Note: the PDK is modified. The flow below ran on IHP SG13G2 with a modified .lib file, in which the cells' delays, pin capacitances and power were randomly rescaled. The results are therefore not those of the original IHP SG13G2. The other PDK files (.lef, .gds, wire RC) are unchanged.

## src/rtl/counter_sched.sv

```systemverilog
// Two-requester round-robin front end for a shared up/down counter.
// Each accepted command steps the counter once per clock, then pulses done.
module counter_sched #(
  parameter int WIDTH = 4,
  parameter int LEN_W = 4
) (
  input  logic             clk,
  input  logic             reset,
  input  logic             req0_valid,
  input  logic             req0_dir,
  input  logic [LEN_W-1:0] req0_len,
  output logic             req0_ready,
  input  logic             req1_valid,
  input  logic             req1_dir,
  input  logic [LEN_W-1:0] req1_len,
  output logic             req1_ready,
  output logic [WIDTH-1:0] count,
  output logic             busy,
  output logic             owner,
  output logic             done,
  output logic             done_id
);

  localparam logic [1:0] IDLE = 2'd0;
  localparam logic [1:0] RUN  = 2'd1;
  localparam logic [1:0] DONE = 2'd2;

  localparam logic [WIDTH-1:0] CNT_ONE = WIDTH'(1);
  localparam logic [LEN_W-1:0] LEN_ONE = LEN_W'(1);
  localparam logic [LEN_W-1:0] LEN_ZERO = '0;

  logic [1:0]       state;
  logic [LEN_W-1:0] remaining;
  logic             dir_q;
  logic             last_grant;
  logic             grant0;
  logic             grant1;
  logic             accept;
  logic             sel_dir;
  logic [LEN_W-1:0] sel_len;

  // last_grant resets to 1 so that requester 0 wins the first tie
  always_comb begin
    grant0 = req0_valid && (!req1_valid || last_grant);
    grant1 = req1_valid && (!req0_valid || !last_grant);
    req0_ready = (state == IDLE) && grant0;
    req1_ready = (state == IDLE) && grant1;
    accept = req0_ready || req1_ready;
    sel_dir = req1_ready ? req1_dir : req0_dir;
    sel_len = req1_ready ? req1_len : req0_len;
  end

  assign busy    = (state == RUN) || (state == DONE);
  assign done    = (state == DONE);
  assign done_id = owner;

  always_ff @(posedge clk or posedge reset) begin
    if (reset) begin
      state      <= IDLE;
      count      <= '0;
      remaining  <= '0;
      dir_q      <= 1'b0;
      owner      <= 1'b0;
      last_grant <= 1'b1;
    end else begin
      case (state)
        IDLE: begin
          if (accept) begin
            dir_q      <= sel_dir;
            remaining  <= sel_len;
            owner      <= req1_ready;
            last_grant <= req1_ready;
            state      <= (sel_len == LEN_ZERO) ? DONE : RUN;
          end
        end
        RUN: begin
          count     <= dir_q ? (count + CNT_ONE) : (count - CNT_ONE);
          remaining <= remaining - LEN_ONE;
          if (remaining == LEN_ONE) begin
            state <= DONE;
          end
        end
        DONE: begin
          state <= IDLE;
        end
        default: begin
          state <= IDLE;
        end
      endcase
    end
  end

endmodule
```

## config.mk

```make
export PLATFORM = ihp-sg13g2
export DESIGN_NAME = counter_sched
export DESIGN_NICKNAME = d
export VERILOG_FILES = /design/src/rtl/counter_sched.sv
export SDC_FILE = /design/constraint.sdc
export NUM_CORES = 1
export LEC_CHECK = 0
export BUFFER_PORTS_ARGS = -buffer_cell sg13g2_buf_2
export CAP_MARGIN = 10
export CORE_AREA = 25 25 88 91
export CTS_CLUSTER_SIZE = 5
export DETAILED_ROUTE_END_ITERATION = 8
export DIE_AREA = 0 0 113 116
export LIB_FILES = /design/modified/sg13g2_stdcell_typ_1p20V_25C.lib
export PLACE_DENSITY = 0.66
export SYNTH_ARGS = -nofsm -noshare
export SYNTH_HDL_FRONTEND = slang
export SYNTH_SLANG_ARGS = --single-unit
```

## constraint.sdc

```tcl
create_clock -name clk -period 0.85 [get_ports clk]
set_input_delay 0.0425 -clock clk [delete_from_list [all_inputs] [get_ports clk]]
set_output_delay 0.0425 -clock clk [all_outputs]
set_load 0.03 [all_outputs]
```

## ihp-sg13g2_excerpts/config.mk

```make
# From ihp-sg13g2/config.mk (excerpt)
# A value set with ?= is a default, which the design's own settings replace.
export DONT_USE_CELLS += \
sg13g2_lgcp_1 \
sg13g2_sighold \
sg13g2_slgcp_1 \
sg13g2_dfrbp_2
export IO_PLACER_V ?= Metal2
export IO_PLACER_H ?= Metal3
export CORE_MARGIN ?= 17.5
export PLACE_DENSITY ?= 0.65
export MIN_ROUTING_LAYER    ?= Metal2
export MAX_ROUTING_LAYER    ?= Metal5
```

## ihp-sg13g2_excerpts/tech.lef

```lef
# From ihp-sg13g2/lef/sg13g2_tech.lef (excerpt)
LAYER Metal2
  TYPE ROUTING ;
  DIRECTION VERTICAL ;
  PITCH 0.48 ;
  WIDTH 0.20 ;
END Metal2
LAYER Metal3
  TYPE ROUTING ;
  DIRECTION HORIZONTAL ;
  PITCH 0.42 ;
  WIDTH 0.20 ;
END Metal3
LAYER Metal4
  TYPE ROUTING ;
  DIRECTION VERTICAL ;
  PITCH 0.48 ;
  WIDTH 0.20 ;
END Metal4
LAYER Metal5
  TYPE ROUTING ;
  DIRECTION HORIZONTAL ;
  PITCH 0.42 ;
  WIDTH 0.20 ;
END Metal5
# From ihp-sg13g2/lef/sg13g2_stdcell.lef (excerpt)
SITE CoreSite
  CLASS CORE ;
  SIZE 0.48 BY 3.78 ;
END CoreSite
```

## ihp-sg13g2_excerpts/setRC.tcl

```tcl
# From ihp-sg13g2/setRC.tcl (excerpt)
# kohm/um and pF/um, for estimates until the routed wires are extracted.
set_layer_rc -layer Metal2 -resistance 2.53519E-03 -capacitance 1.69121E-04
set_layer_rc -layer Metal3 -resistance 1.54329E-03 -capacitance 1.82832E-04
set_layer_rc -layer Metal4 -resistance 6.31424E-04 -capacitance 1.66454E-04
set_layer_rc -layer Metal5 -resistance 6.84051E-04 -capacitance 8.57431E-05
set_wire_rc -signal -resistance 2.07259E-03 -capacitance 1.73072E-04
set_wire_rc -clock -resistance 2.48603E-03 -capacitance 1.44812E-04
```

## ihp-sg13g2_excerpts/modified/cells.lib

```liberty
/* modified .lib (not the original values) */
/* An excerpt, not the whole library; the values are the modified ones that the flow read. Cells:
   for some kinds of gate, the type with the most total area after synthesis. It also covers part of
   the worst setup path after layout. Delay tables are given for some arcs of that path, cut to the
   rows and columns near its slews and loads. Further tables are examples, with their first few
   index points only. Other cells, attributes and tables are omitted. */
/* /design/modified/sg13g2_stdcell_typ_1p20V_25C.lib (modified) */
library (sg13g2_stdcell_typ_1p20V_25C) {
  delay_model : table_lookup;
  capacitive_load_unit (1,pf);
  leakage_power_unit : "1pW";
  time_unit : "1ns";
  voltage_unit : "1V";
  nom_voltage : 1.2;
  power_lut_template (POWER_7x7ds1) {
    variable_1 : input_transition_time;
    variable_2 : total_output_net_capacitance;
  }
  lu_table_template (TIMING_DELAY_7x7ds1) {
    variable_1 : input_net_transition;
    variable_2 : total_output_net_capacitance;
  }
  power_lut_template (passive_POWER_7x1ds1) {
    variable_1 : input_transition_time;
  }
  cell (sg13g2_a22oi_1) {
    area : 10.8486;
    cell_leakage_power : 190.245;
    pin (Y) {
      direction : "output";
      function : "!((A1*A2)+(B1*B2))";
      timing () {
        related_pin : "A1";
        timing_sense : negative_unate;
        timing_type : combinational;
        cell_rise (TIMING_DELAY_7x7ds1) {
          index_1 ("0.0186, 0.0966");
          index_2 ("0.001, 0.0234");
          values ( \
            "0.0508308, 0.174417", \
            "0.0771063, 0.205725" \
          );
        }
      }
    }
    pin (A1) {
      direction : "input";
      capacitance : 0.00325879;
    }
    pin (A2) {
      direction : "input";
      capacitance : 0.00325047;
    }
    pin (B1) {
      direction : "input";
      capacitance : 0.00318976;
    }
    pin (B2) {
      direction : "input";
      capacitance : 0.00316616;
    }
  }
  cell (sg13g2_and4_1) {
    area : 14.5152;
    cell_leakage_power : 115.451;
    pin (X) {
      direction : "output";
      function : "(A*B*C*D)";
      timing () {
        related_pin : "A";
        timing_sense : positive_unate;
        timing_type : combinational;
        cell_rise (TIMING_DELAY_7x7ds1) {
          index_1 ("0.0186, 0.0966");
          index_2 ("0.001, 0.0234, 0.039");
          values ( \
            "0.0989912, 0.171086, 0.21073", \
            "0.125158, 0.197849, 0.237423" \
          );
        }
      }
    }
    pin (A) {
      direction : "input";
      capacitance : 0.0030807;
    }
    pin (B) {
      direction : "input";
      capacitance : 0.00324453;
    }
    pin (C) {
      direction : "input";
      capacitance : 0.00323855;
    }
    pin (D) {
      direction : "input";
      capacitance : 0.00324889;
    }
  }
  cell (sg13g2_buf_1) {
    area : 7.2576;
    pin (X) {
      direction : "output";
      function : "A";
      timing () {
        related_pin : "A";
        timing_sense : positive_unate;
        timing_type : combinational;
        cell_fall (TIMING_DELAY_7x7ds1) {
          index_1 ("0.0186, 0.0966");
          index_2 ("0.039, 0.0648, 0.108");
          values ( \
            "0.0756702, 0.106089, 0.156957", \
            "0.093855, 0.124298, 0.175173" \
          );
        }
      }
    }
    pin (A) {
      direction : "input";
      capacitance : 0.00230866;
    }
  }
  cell (sg13g2_buf_16) {
    area : 45.36;
    cell_leakage_power : 1565.49;
    pin (X) {
      direction : "output";
      function : "A";
    }
    pin (A) {
      direction : "input";
      capacitance : 0.0173909;
    }
  }
  cell (sg13g2_dfrbpq_1) {
    area : 48.9888;
    cell_leakage_power : 668.776;
    pin (Q) {
      direction : "output";
      function : "IQ";
      timing () {
        related_pin : "CLK";
        timing_sense : non_unate;
        timing_type : rising_edge;
        cell_fall (TIMING_DELAY_7x7ds1) {
          index_1 ("0.0186, 0.0966, 0.174");
          index_2 ("0.0234, 0.039");
          values ( \
            "0.133836, 0.155988", \
            "0.157986, 0.180226", \
            "0.174148, 0.196364" \
          );
        }
      }
    }
    pin (CLK) {
      direction : "input";
      capacitance : 0.00368367;
      internal_power () {
        rise_power (passive_POWER_7x1ds1) {
          index_1 ("0.0186, 0.0966");
          values ( \
            "0.0161283, 0.0155643" \
          );
        }
      }
    }
    pin (D) {
      direction : "input";
      capacitance : 0.00188809;
    }
    pin (RESET_B) {
      direction : "input";
      capacitance : 0.00676526;
    }
    ff (IQ,IQN) {
      clear : "RESET_B'";
      clocked_on : "CLK";
      next_state : "D";
    }
  }
  cell (sg13g2_inv_1) {
    area : 5.4432;
    cell_leakage_power : 82.5342;
    pin (Y) {
      direction : "output";
      function : "!(A)";
      timing () {
        related_pin : "A";
        timing_sense : negative_unate;
        timing_type : combinational;
        cell_rise (TIMING_DELAY_7x7ds1) {
          index_1 ("0.0186, 0.0966");
          index_2 ("0.001, 0.0234, 0.039");
          values ( \
            "0.0111049, 0.0458443, 0.069194", \
            "0.02151, 0.0687847, 0.0930647" \
          );
        }
      }
    }
    pin (A) {
      direction : "input";
      capacitance : 0.00272408;
    }
  }
  cell (sg13g2_mux2_1) {
    area : 18.144;
    cell_leakage_power : 266.046;
    pin (X) {
      direction : "output";
      function : "(!S*A0)+(S*A1)";
      timing () {
        related_pin : "A0";
        timing_sense : positive_unate;
        timing_type : combinational;
        cell_rise (TIMING_DELAY_7x7ds1) {
          index_1 ("0.0186, 0.0966, 0.174");
          index_2 ("0.001, 0.0234");
          values ( \
            "0.0451022, 0.0854183", \
            "0.0653764, 0.105882", \
            "0.0791729, 0.120189" \
          );
        }
      }
      internal_power () {
        related_pin : "S";
        rise_power (POWER_7x7ds1) {
          index_1 ("0.0186, 0.0966");
          index_2 ("0.001, 0.0234, 0.039");
          values ( \
            "0.0173366, 0.0180636, 0.0181161", \
            "0.0171622, 0.0178523, 0.0179638" \
          );
        }
      }
    }
    pin (A0) {
      direction : "input";
      capacitance : 0.00311422;
    }
    pin (A1) {
      direction : "input";
      capacitance : 0.00323076;
    }
    pin (S) {
      direction : "input";
      capacitance : 0.00565635;
    }
  }
  cell (sg13g2_nand2_1) {
    area : 7.2576;
    cell_leakage_power : 130.805;
    pin (Y) {
      direction : "output";
      function : "!(A*B)";
    }
    pin (A) {
      direction : "input";
      capacitance : 0.00378057;
    }
    pin (B) {
      direction : "input";
      capacitance : 0.00390134;
    }
  }
  cell (sg13g2_nand3_1) {
    area : 9.072;
    pin (Y) {
      direction : "output";
      function : "!(A*B*C)";
      timing () {
        related_pin : "C";
        timing_sense : negative_unate;
        timing_type : combinational;
        cell_fall (TIMING_DELAY_7x7ds1) {
          index_1 ("0.0186, 0.0966, 0.174");
          index_2 ("0.001, 0.0234, 0.039");
          values ( \
            "0.0560081, 0.188663, 0.279734", \
            "0.081235, 0.219288, 0.310847", \
            "0.0978912, 0.245179, 0.337945" \
          );
        }
      }
    }
    pin (A) {
      direction : "input";
      capacitance : 0.0037725;
    }
    pin (B) {
      direction : "input";
      capacitance : 0.00394243;
    }
    pin (C) {
      direction : "input";
      capacitance : 0.00390271;
    }
  }
  cell (sg13g2_nor2_1) {
    area : 7.2576;
    cell_leakage_power : 70.485;
    pin (Y) {
      direction : "output";
      function : "!(A+B)";
    }
    pin (A) {
      direction : "input";
      capacitance : 0.00361841;
    }
    pin (B) {
      direction : "input";
      capacitance : 0.00347368;
    }
  }
  cell (sg13g2_nor2_2) {
    area : 10.8864;
    pin (Y) {
      direction : "output";
      function : "!(A+B)";
      timing () {
        related_pin : "A";
        timing_sense : negative_unate;
        timing_type : combinational;
        cell_rise (TIMING_DELAY_7x7ds1) {
          index_1 ("0.0186, 0.0966, 0.174");
          index_2 ("0.001, 0.0234, 0.039");
          values ( \
            "0.0315157, 0.0849624, 0.121248", \
            "0.0501825, 0.109518, 0.146441", \
            "0.0596723, 0.128584, 0.16766" \
          );
        }
      }
    }
    pin (A) {
      direction : "input";
      capacitance : 0.00690595;
    }
    pin (B) {
      direction : "input";
      capacitance : 0.00666914;
    }
  }
  cell (sg13g2_o21ai_1) {
    area : 9.072;
    cell_leakage_power : 181.095;
    pin (Y) {
      direction : "output";
      function : "!((A1+A2)*B1)";
      timing () {
        related_pin : "A1";
        timing_sense : negative_unate;
        timing_type : combinational;
        cell_rise (TIMING_DELAY_7x7ds1) {
          index_1 ("0.0186, 0.0966, 0.174");
          index_2 ("0.001, 0.0234, 0.039");
          values ( \
            "0.0501311, 0.16772, 0.248238", \
            "0.0715112, 0.192024, 0.272754", \
            "0.085413, 0.212824, 0.293849" \
          );
        }
      }
      internal_power () {
        related_pin : "B1";
        rise_power (POWER_7x7ds1) {
          index_1 ("0.0186, 0.0966");
          index_2 ("0.001, 0.0234");
          values ( \
            "0.00176066, 0.00229458", \
            "0.00160122, 0.0020492" \
          );
        }
      }
    }
    pin (A1) {
      direction : "input";
      capacitance : 0.00296696;
    }
    pin (A2) {
      direction : "input";
      capacitance : 0.00293973;
    }
    pin (B1) {
      direction : "input";
      capacitance : 0.00282447;
    }
  }
  cell (sg13g2_or2_1) {
    area : 9.072;
    cell_leakage_power : 127.533;
    pin (X) {
      direction : "output";
      function : "(A+B)";
      timing () {
        related_pin : "A";
        timing_sense : positive_unate;
        timing_type : combinational;
        cell_rise (TIMING_DELAY_7x7ds1) {
          index_1 ("0.0186, 0.0966");
          index_2 ("0.001, 0.0234");
          values ( \
            "0.043966, 0.095426", \
            "0.0729537, 0.124822" \
          );
        }
      }
    }
    pin (A) {
      direction : "input";
      capacitance : 0.00241938;
    }
    pin (B) {
      direction : "input";
      capacitance : 0.00225118;
    }
  }
  cell (sg13g2_xnor2_1) {
    area : 14.5152;
    cell_leakage_power : 282.412;
    pin (Y) {
      direction : "output";
      function : "!(A^B)";
      timing () {
        related_pin : "A";
        timing_sense : non_unate;
        timing_type : combinational;
        cell_rise (TIMING_DELAY_7x7ds1) {
          index_1 ("0.0186, 0.0966");
          index_2 ("0.001, 0.0234");
          values ( \
            "0.0359014, 0.123034", \
            "0.0540789, 0.144265" \
          );
        }
      }
    }
    pin (A) {
      direction : "input";
      capacitance : 0.00725211;
    }
    pin (B) {
      direction : "input";
      capacitance : 0.00656392;
    }
  }
}
```

Results with the modified .lib:
## Cells and area after synthesis, for the excerpt's cell types

Instances and area:

| library cell | number | total area (um^2) |
|---|---|---|
| dfrbpq_1 | 13 | 636.9 |
| mux2_1 | 9 | 163.3 |
| o21ai_1 | 9 | 81.6 |
| inv_1 | 12 | 65.3 |
| nand2_1 | 9 | 65.3 |
| nand3_1 | 7 | 63.5 |
| nor2_1 | 8 | 58.1 |
| xnor2_1 | 4 | 58.1 |
| buf_16 | 1 | 45.4 |
| a22oi_1 | 2 | 21.7 |
| or2_1 | 2 | 18.1 |
| and4_1 | 1 | 14.5 |
| nor2_2 | 1 | 10.9 |
| buf_1 | 1 | 7.3 |
| types not in the excerpt (13) | 18 | 205.0 |
| all cells | 97 | 1514.9 |

## Slew, load and delay along the final worst setup path

Extracted parasitics: loads include the wires, and delays are computed at the effective capacitance, not at the whole load.

- Path kind: reg2out
- Clock arrival at the launching flip-flop: 0.0994 ns

Arcs:

| library cell | pins | edges | input wire delay (ns) | input transition (ns) | output load (pF) | cell delay (ns) |
|---|---|---|---|---|---|---|
| dfrbpq_1 | CLK -> Q | rise -> fall | 0.0000 | 0.0511 | 0.0300 | 0.1532 |
| nor2_2 | A -> Y | fall -> rise | 0.0003 | 0.0625 | 0.0204 | 0.0911 |
| nand3_1 | C -> Y | rise -> fall | 0.0002 | 0.0835 | 0.0088 | 0.1248 |
| buf_1 | A -> X | fall -> fall | 0.0000 | 0.0938 | 0.0511 | 0.1070 |
| inv_1 | A -> Y | fall -> rise | 0.0008 | 0.0862 | 0.0077 | 0.0338 |
| buf_2 | A -> X | rise -> rise | 0.0001 | 0.0270 | 0.0351 | 0.0592 |

- Arrival: 0.6703 ns
- Data required time: 0.8075 ns
- Path slack: 0.1372 ns

Results with the modified .lib:
==> summary.md <==
| Metric | Value |
|---|---|
| Final Hold Slack | 0.05040 ns |
| Yosys reg bits | 13 |
| Row count | 17 |
| Number of H-tree levels | 1 |
| Maximum frequency from static timing analysis | 1403 MHz |
| Effective utilization at floorplan | 37.78% |
| Net count after synthesis | 111 |
| Startpoint of the tightest hold check path | req1_dir |
| Cells after DPL | 121 |
| Internal | 2.811 mW |
| Die footprint | 13110 µm² |
| Initial antenna violation count | 0 |
| Detailed-route wire length per cell | 24.79 µm |
| Final weighted congestion in routability-driven placement | 0.5143 |
| CP max stage delay | 0.15 ns |
| Required arrival time at the worst endpoint | 0.81 ns |
| CTS Buf Count | 3 |
| Number of buffers added on ports | 23 |
| Vias per std cell | 5.944 |
| Power per unit of standard cell area | 2248 nW/µm² |
| Largest cells by area after synthesis | sg13g2_dfrbpq_1 (42%), sg13g2_mux2_1 (11%), sg13g2_o21ai_1 (5.4%) |
| Buffers inserted during post-CTS setup optimization | 0 |
| Hold Path End | dir_q |
| Endpoint kind of the worst setup timing path | output port |
| Max-cap viol count | 0 |
| Clk Latency, worst-skew pair | 0.10 ns |
| Global-route wire length before repair | 4.896 mm |
| Total setup violations reported at the end of the flow | 0 |
| Gate count of the mapped netlist | 97 |
| Iteration count of the initial detailed-routing pass | 4 |
| Classification of the worst-slack hold path | in -> reg |
| Final routed wirelength across all metal layers | 3.099 mm |
| Hold-fix buffers, CTS | 0 |
| Number of distinct standard cells referenced by the synthesized netlist | 27 |
| Worst ir drop on vdd | 0.009518 V |
| Origin of the critical flop-to-flop path | state[0] |
| Worst-Margin Slew | 0.2016 ns |
| Maximum clock skew at final layout | 0.001838 ns |
| Number of tap cells added at floorplan | 0 |
| Uppermost signal routing layer after detailed routing | Metal4 |
| Critical path start-end classification | reg -> out |
| Cell-by-cell listing of the critical path | nor2_2 > nand3_1 > buf_1 > inv_1 > buf_2 |
| Hold Violations, Final | 0 |
| Category of the worst setup path launch point | flop |
| PnR Total Power | 3.883 mW |
| Clock Tree Root | sg13g2_buf_2 |
| Area of the mapped netlist | 1515 µm² |
| Util after Layout | 43.08% |
| Worst-path fanout max | 8 |
| NetSw | 1.072 mW |
| Library cell with the largest summed area after synthesis | sg13g2_dfrbpq_1 |
| Synthesized area per cell | 15.62 µm² |
| Metal4 Routed Length | 48 µm |
| Nets | 140 |
| Setup TNS | 0 ns |
| Vias in the first global route | 789 |
| Number of max-fanout violations in the final report | 0 |
| Outcome | completed |
| # DRC | 0 |
| Share of the synthesized area in the top cell type | 42.04% |
| Slowest library cell on the worst path | sg13g2_dfrbpq_1 |
| WP data arrival | 0.67 ns |
| Number of clock sinks | 13 |
| Fin crit share | 83.86% |
| Number of routed nets with antenna violations | 0 |
| Die width | 113 µm |
| Reg-to-reg endpoint | remaining[0] |
| Largest net degree at the start of global routing | 9 |
| Clock-pin slew on the worst setup and hold paths | 0.05 ns |
| Post-CTS resize count | 0 |
| Metal2 wire length | 1.841 mm |
| Number of warnings printed during yosys synthesis | 1 |
| CTS tree | built |
| Maximum root-to-sink buffer count | 2 |
| Max Slew Vio Count | 0 |
| Signed area change from the synthesized netlist to the final layout | 14.01% |
| Leakage Power | 186.8 nW |
| Buffer and inverter count on the worst path | 3 |
| Final Instance Count excl. Fillers | 125 |
| Combinational group share of total power | 37.8% |
| Worst slew slack as a fraction of its limit | 91.96% |
| Switching part of the total power | 27.60% |
| Post-route minimum period | 0.7128 ns |
| Total half-perimeter wirelength after legalization and detailed placement | 2.528 mm |
| Path depth of the worst reg2reg path | 5 |
| Ports placed on the boundary | 24 |
| Die Y-Extent | 116 µm |
| GRT Total Usage | 3.452% |
| DRC violation total after the first TritonRoute iteration | 69 |
| Layout cell share with drive strength beyond 1 | 23.20% |
| Sequential element share of the synthesized area | 42.04% |
| Share of total power in sequential cells | 53.7% |
| Family with the most delay on the worst path | simple AND/OR/NAND/NOR gates |
| Clock power share | 8.5% |
| Hold path depth | 2 |
| Via Count | 743 |
| Unrepaired setup endpoints after global routing | no |
| Total gr overflow | 0 |
| Detail Route Metal3 WL | 1.209 mm |
| Antenna Diode Count | 0 |
| Register-to-register setup slack | 0.14 ns |
| Core area | 4010 µm² |
-- final cells by class --
cell class | count | area [µm²]
multi-input combinational | 69 | 745.7
timing repair buffer | 27 | 237.7
inverter | 12 | 65.32
sequential | 13 | 636.9
clock buffer | 4 | 41.73
fill | 259 | 2283
-- how the worst max path moves through the flow --
stage                   endpoint  cells past startpoint  slack (ns)      from
finish                req1_ready                      5        0.14  state[0]
global route          req1_ready                      5        0.08  state[0]
CTS                   req1_ready                      5        0.13  state[1]
detailed placement  remaining[0]                      5        0.14  state[0]
global placement    remaining[0]                      5        0.18  state[1]
floorplan           remaining[3]                      6        0.20  state[0]
-- sequential cells by signal (all words and copies together) (netlist names) --
signal / count
last_grant: 1
count: 4
remaining: 4
state: 2
done_id: 1
dir_q: 1
-- cell usage in the layout, fill, tap and decap left out, types with 2 or more instances in the layout --
cell type and n:
sg13g2_buf_1 4, sg13g2_a22oi_1 2, sg13g2_nor2_1 8, sg13g2_nand3_1 7, sg13g2_mux2_1 9, sg13g2_nand2b_1 2
sg13g2_nor3_1 2, sg13g2_nand2_1 9, sg13g2_dfrbpq_1 13, sg13g2_o21ai_1 9, sg13g2_inv_1 12, sg13g2_buf_2 26
sg13g2_or2_1 2, sg13g2_xnor2_1 4, sg13g2_nor4_1 4
-- worst register-to-register path, stage by stage, from the launching register on --
cell	delay, ns
sg13g2_dfrbpq_1	0.15
sg13g2_nor2_2	0.09
sg13g2_nand3_1	0.13
sg13g2_buf_1	0.11
sg13g2_mux2_1	0.08
sg13g2_a22oi_1	0.07
-- power by group through the flow --
stage          clock (mW)  sequential (mW)  combinational (mW)
6_report            0.330             2.08                1.47
5_1_grt             0.361             2.12                1.60
4_1_cts             0.337             2.08                1.48
3_5_place_dp            0             2.10                1.48
3_3_place_gp            0             2.08                1.46
2_1_floorplan           0             2.15                1.13
-- routing by layer --
| layer | track usage [%] | up-vias |
|---|---|---|
| Metal5 | 0 | - |
| Metal4 | 0 | 0 |
| Metal3 | 4.591 | 18 |
| Metal2 | 9.740 | 331 |
| Metal1 | - | 394 |
-- kinds of logic after synthesis --
group / Yosys count / synth area share [%]
buffers and inverters: 15 / 8.743
AND/OR/NAND/NOR: 41 / 24.43
multiplexers: 9 / 10.78
AO/OA/AOI/OAI: 14 / 9.217
XOR/XNOR: 5 / 4.791
flip-flops: 13 / 42.04
-- Yosys cell counts --
cell type and number:
sg13g2_dfrbpq_1 13, sg13g2_inv_1 12, sg13g2_mux2_1 9, sg13g2_nand2_1 9, sg13g2_o21ai_1 9, sg13g2_nor2_1 8, sg13g2_nand3_1 7, sg13g2_nor4_1 4
sg13g2_xnor2_1 4, sg13g2_a22oi_1 2, sg13g2_nand2b_1 2, sg13g2_nor3_1 2, sg13g2_or2_1 2, sg13g2_a21o_1 1, sg13g2_a21oi_1 1, sg13g2_a221oi_1 1
sg13g2_and2_1 1, sg13g2_and3_1 1, sg13g2_and4_1 1, sg13g2_buf_1 1, sg13g2_buf_16 1, sg13g2_buf_4 1, sg13g2_nand3b_1 1, sg13g2_nor2_2 1
sg13g2_nor2b_2 1, sg13g2_or3_1 1, sg13g2_xor2_1 1
-- per-stage QoR --
stage	worst slack (ns)	area, µm²
detailed placement	0.1427	1686
CTS	0.1269	1727
global placement	0.1835	1686
floorplan	0.1997	1515
finish	0.1372	1727
global route	0.08312	1727
Note: power is estimated with default switching activity, not from simulation.
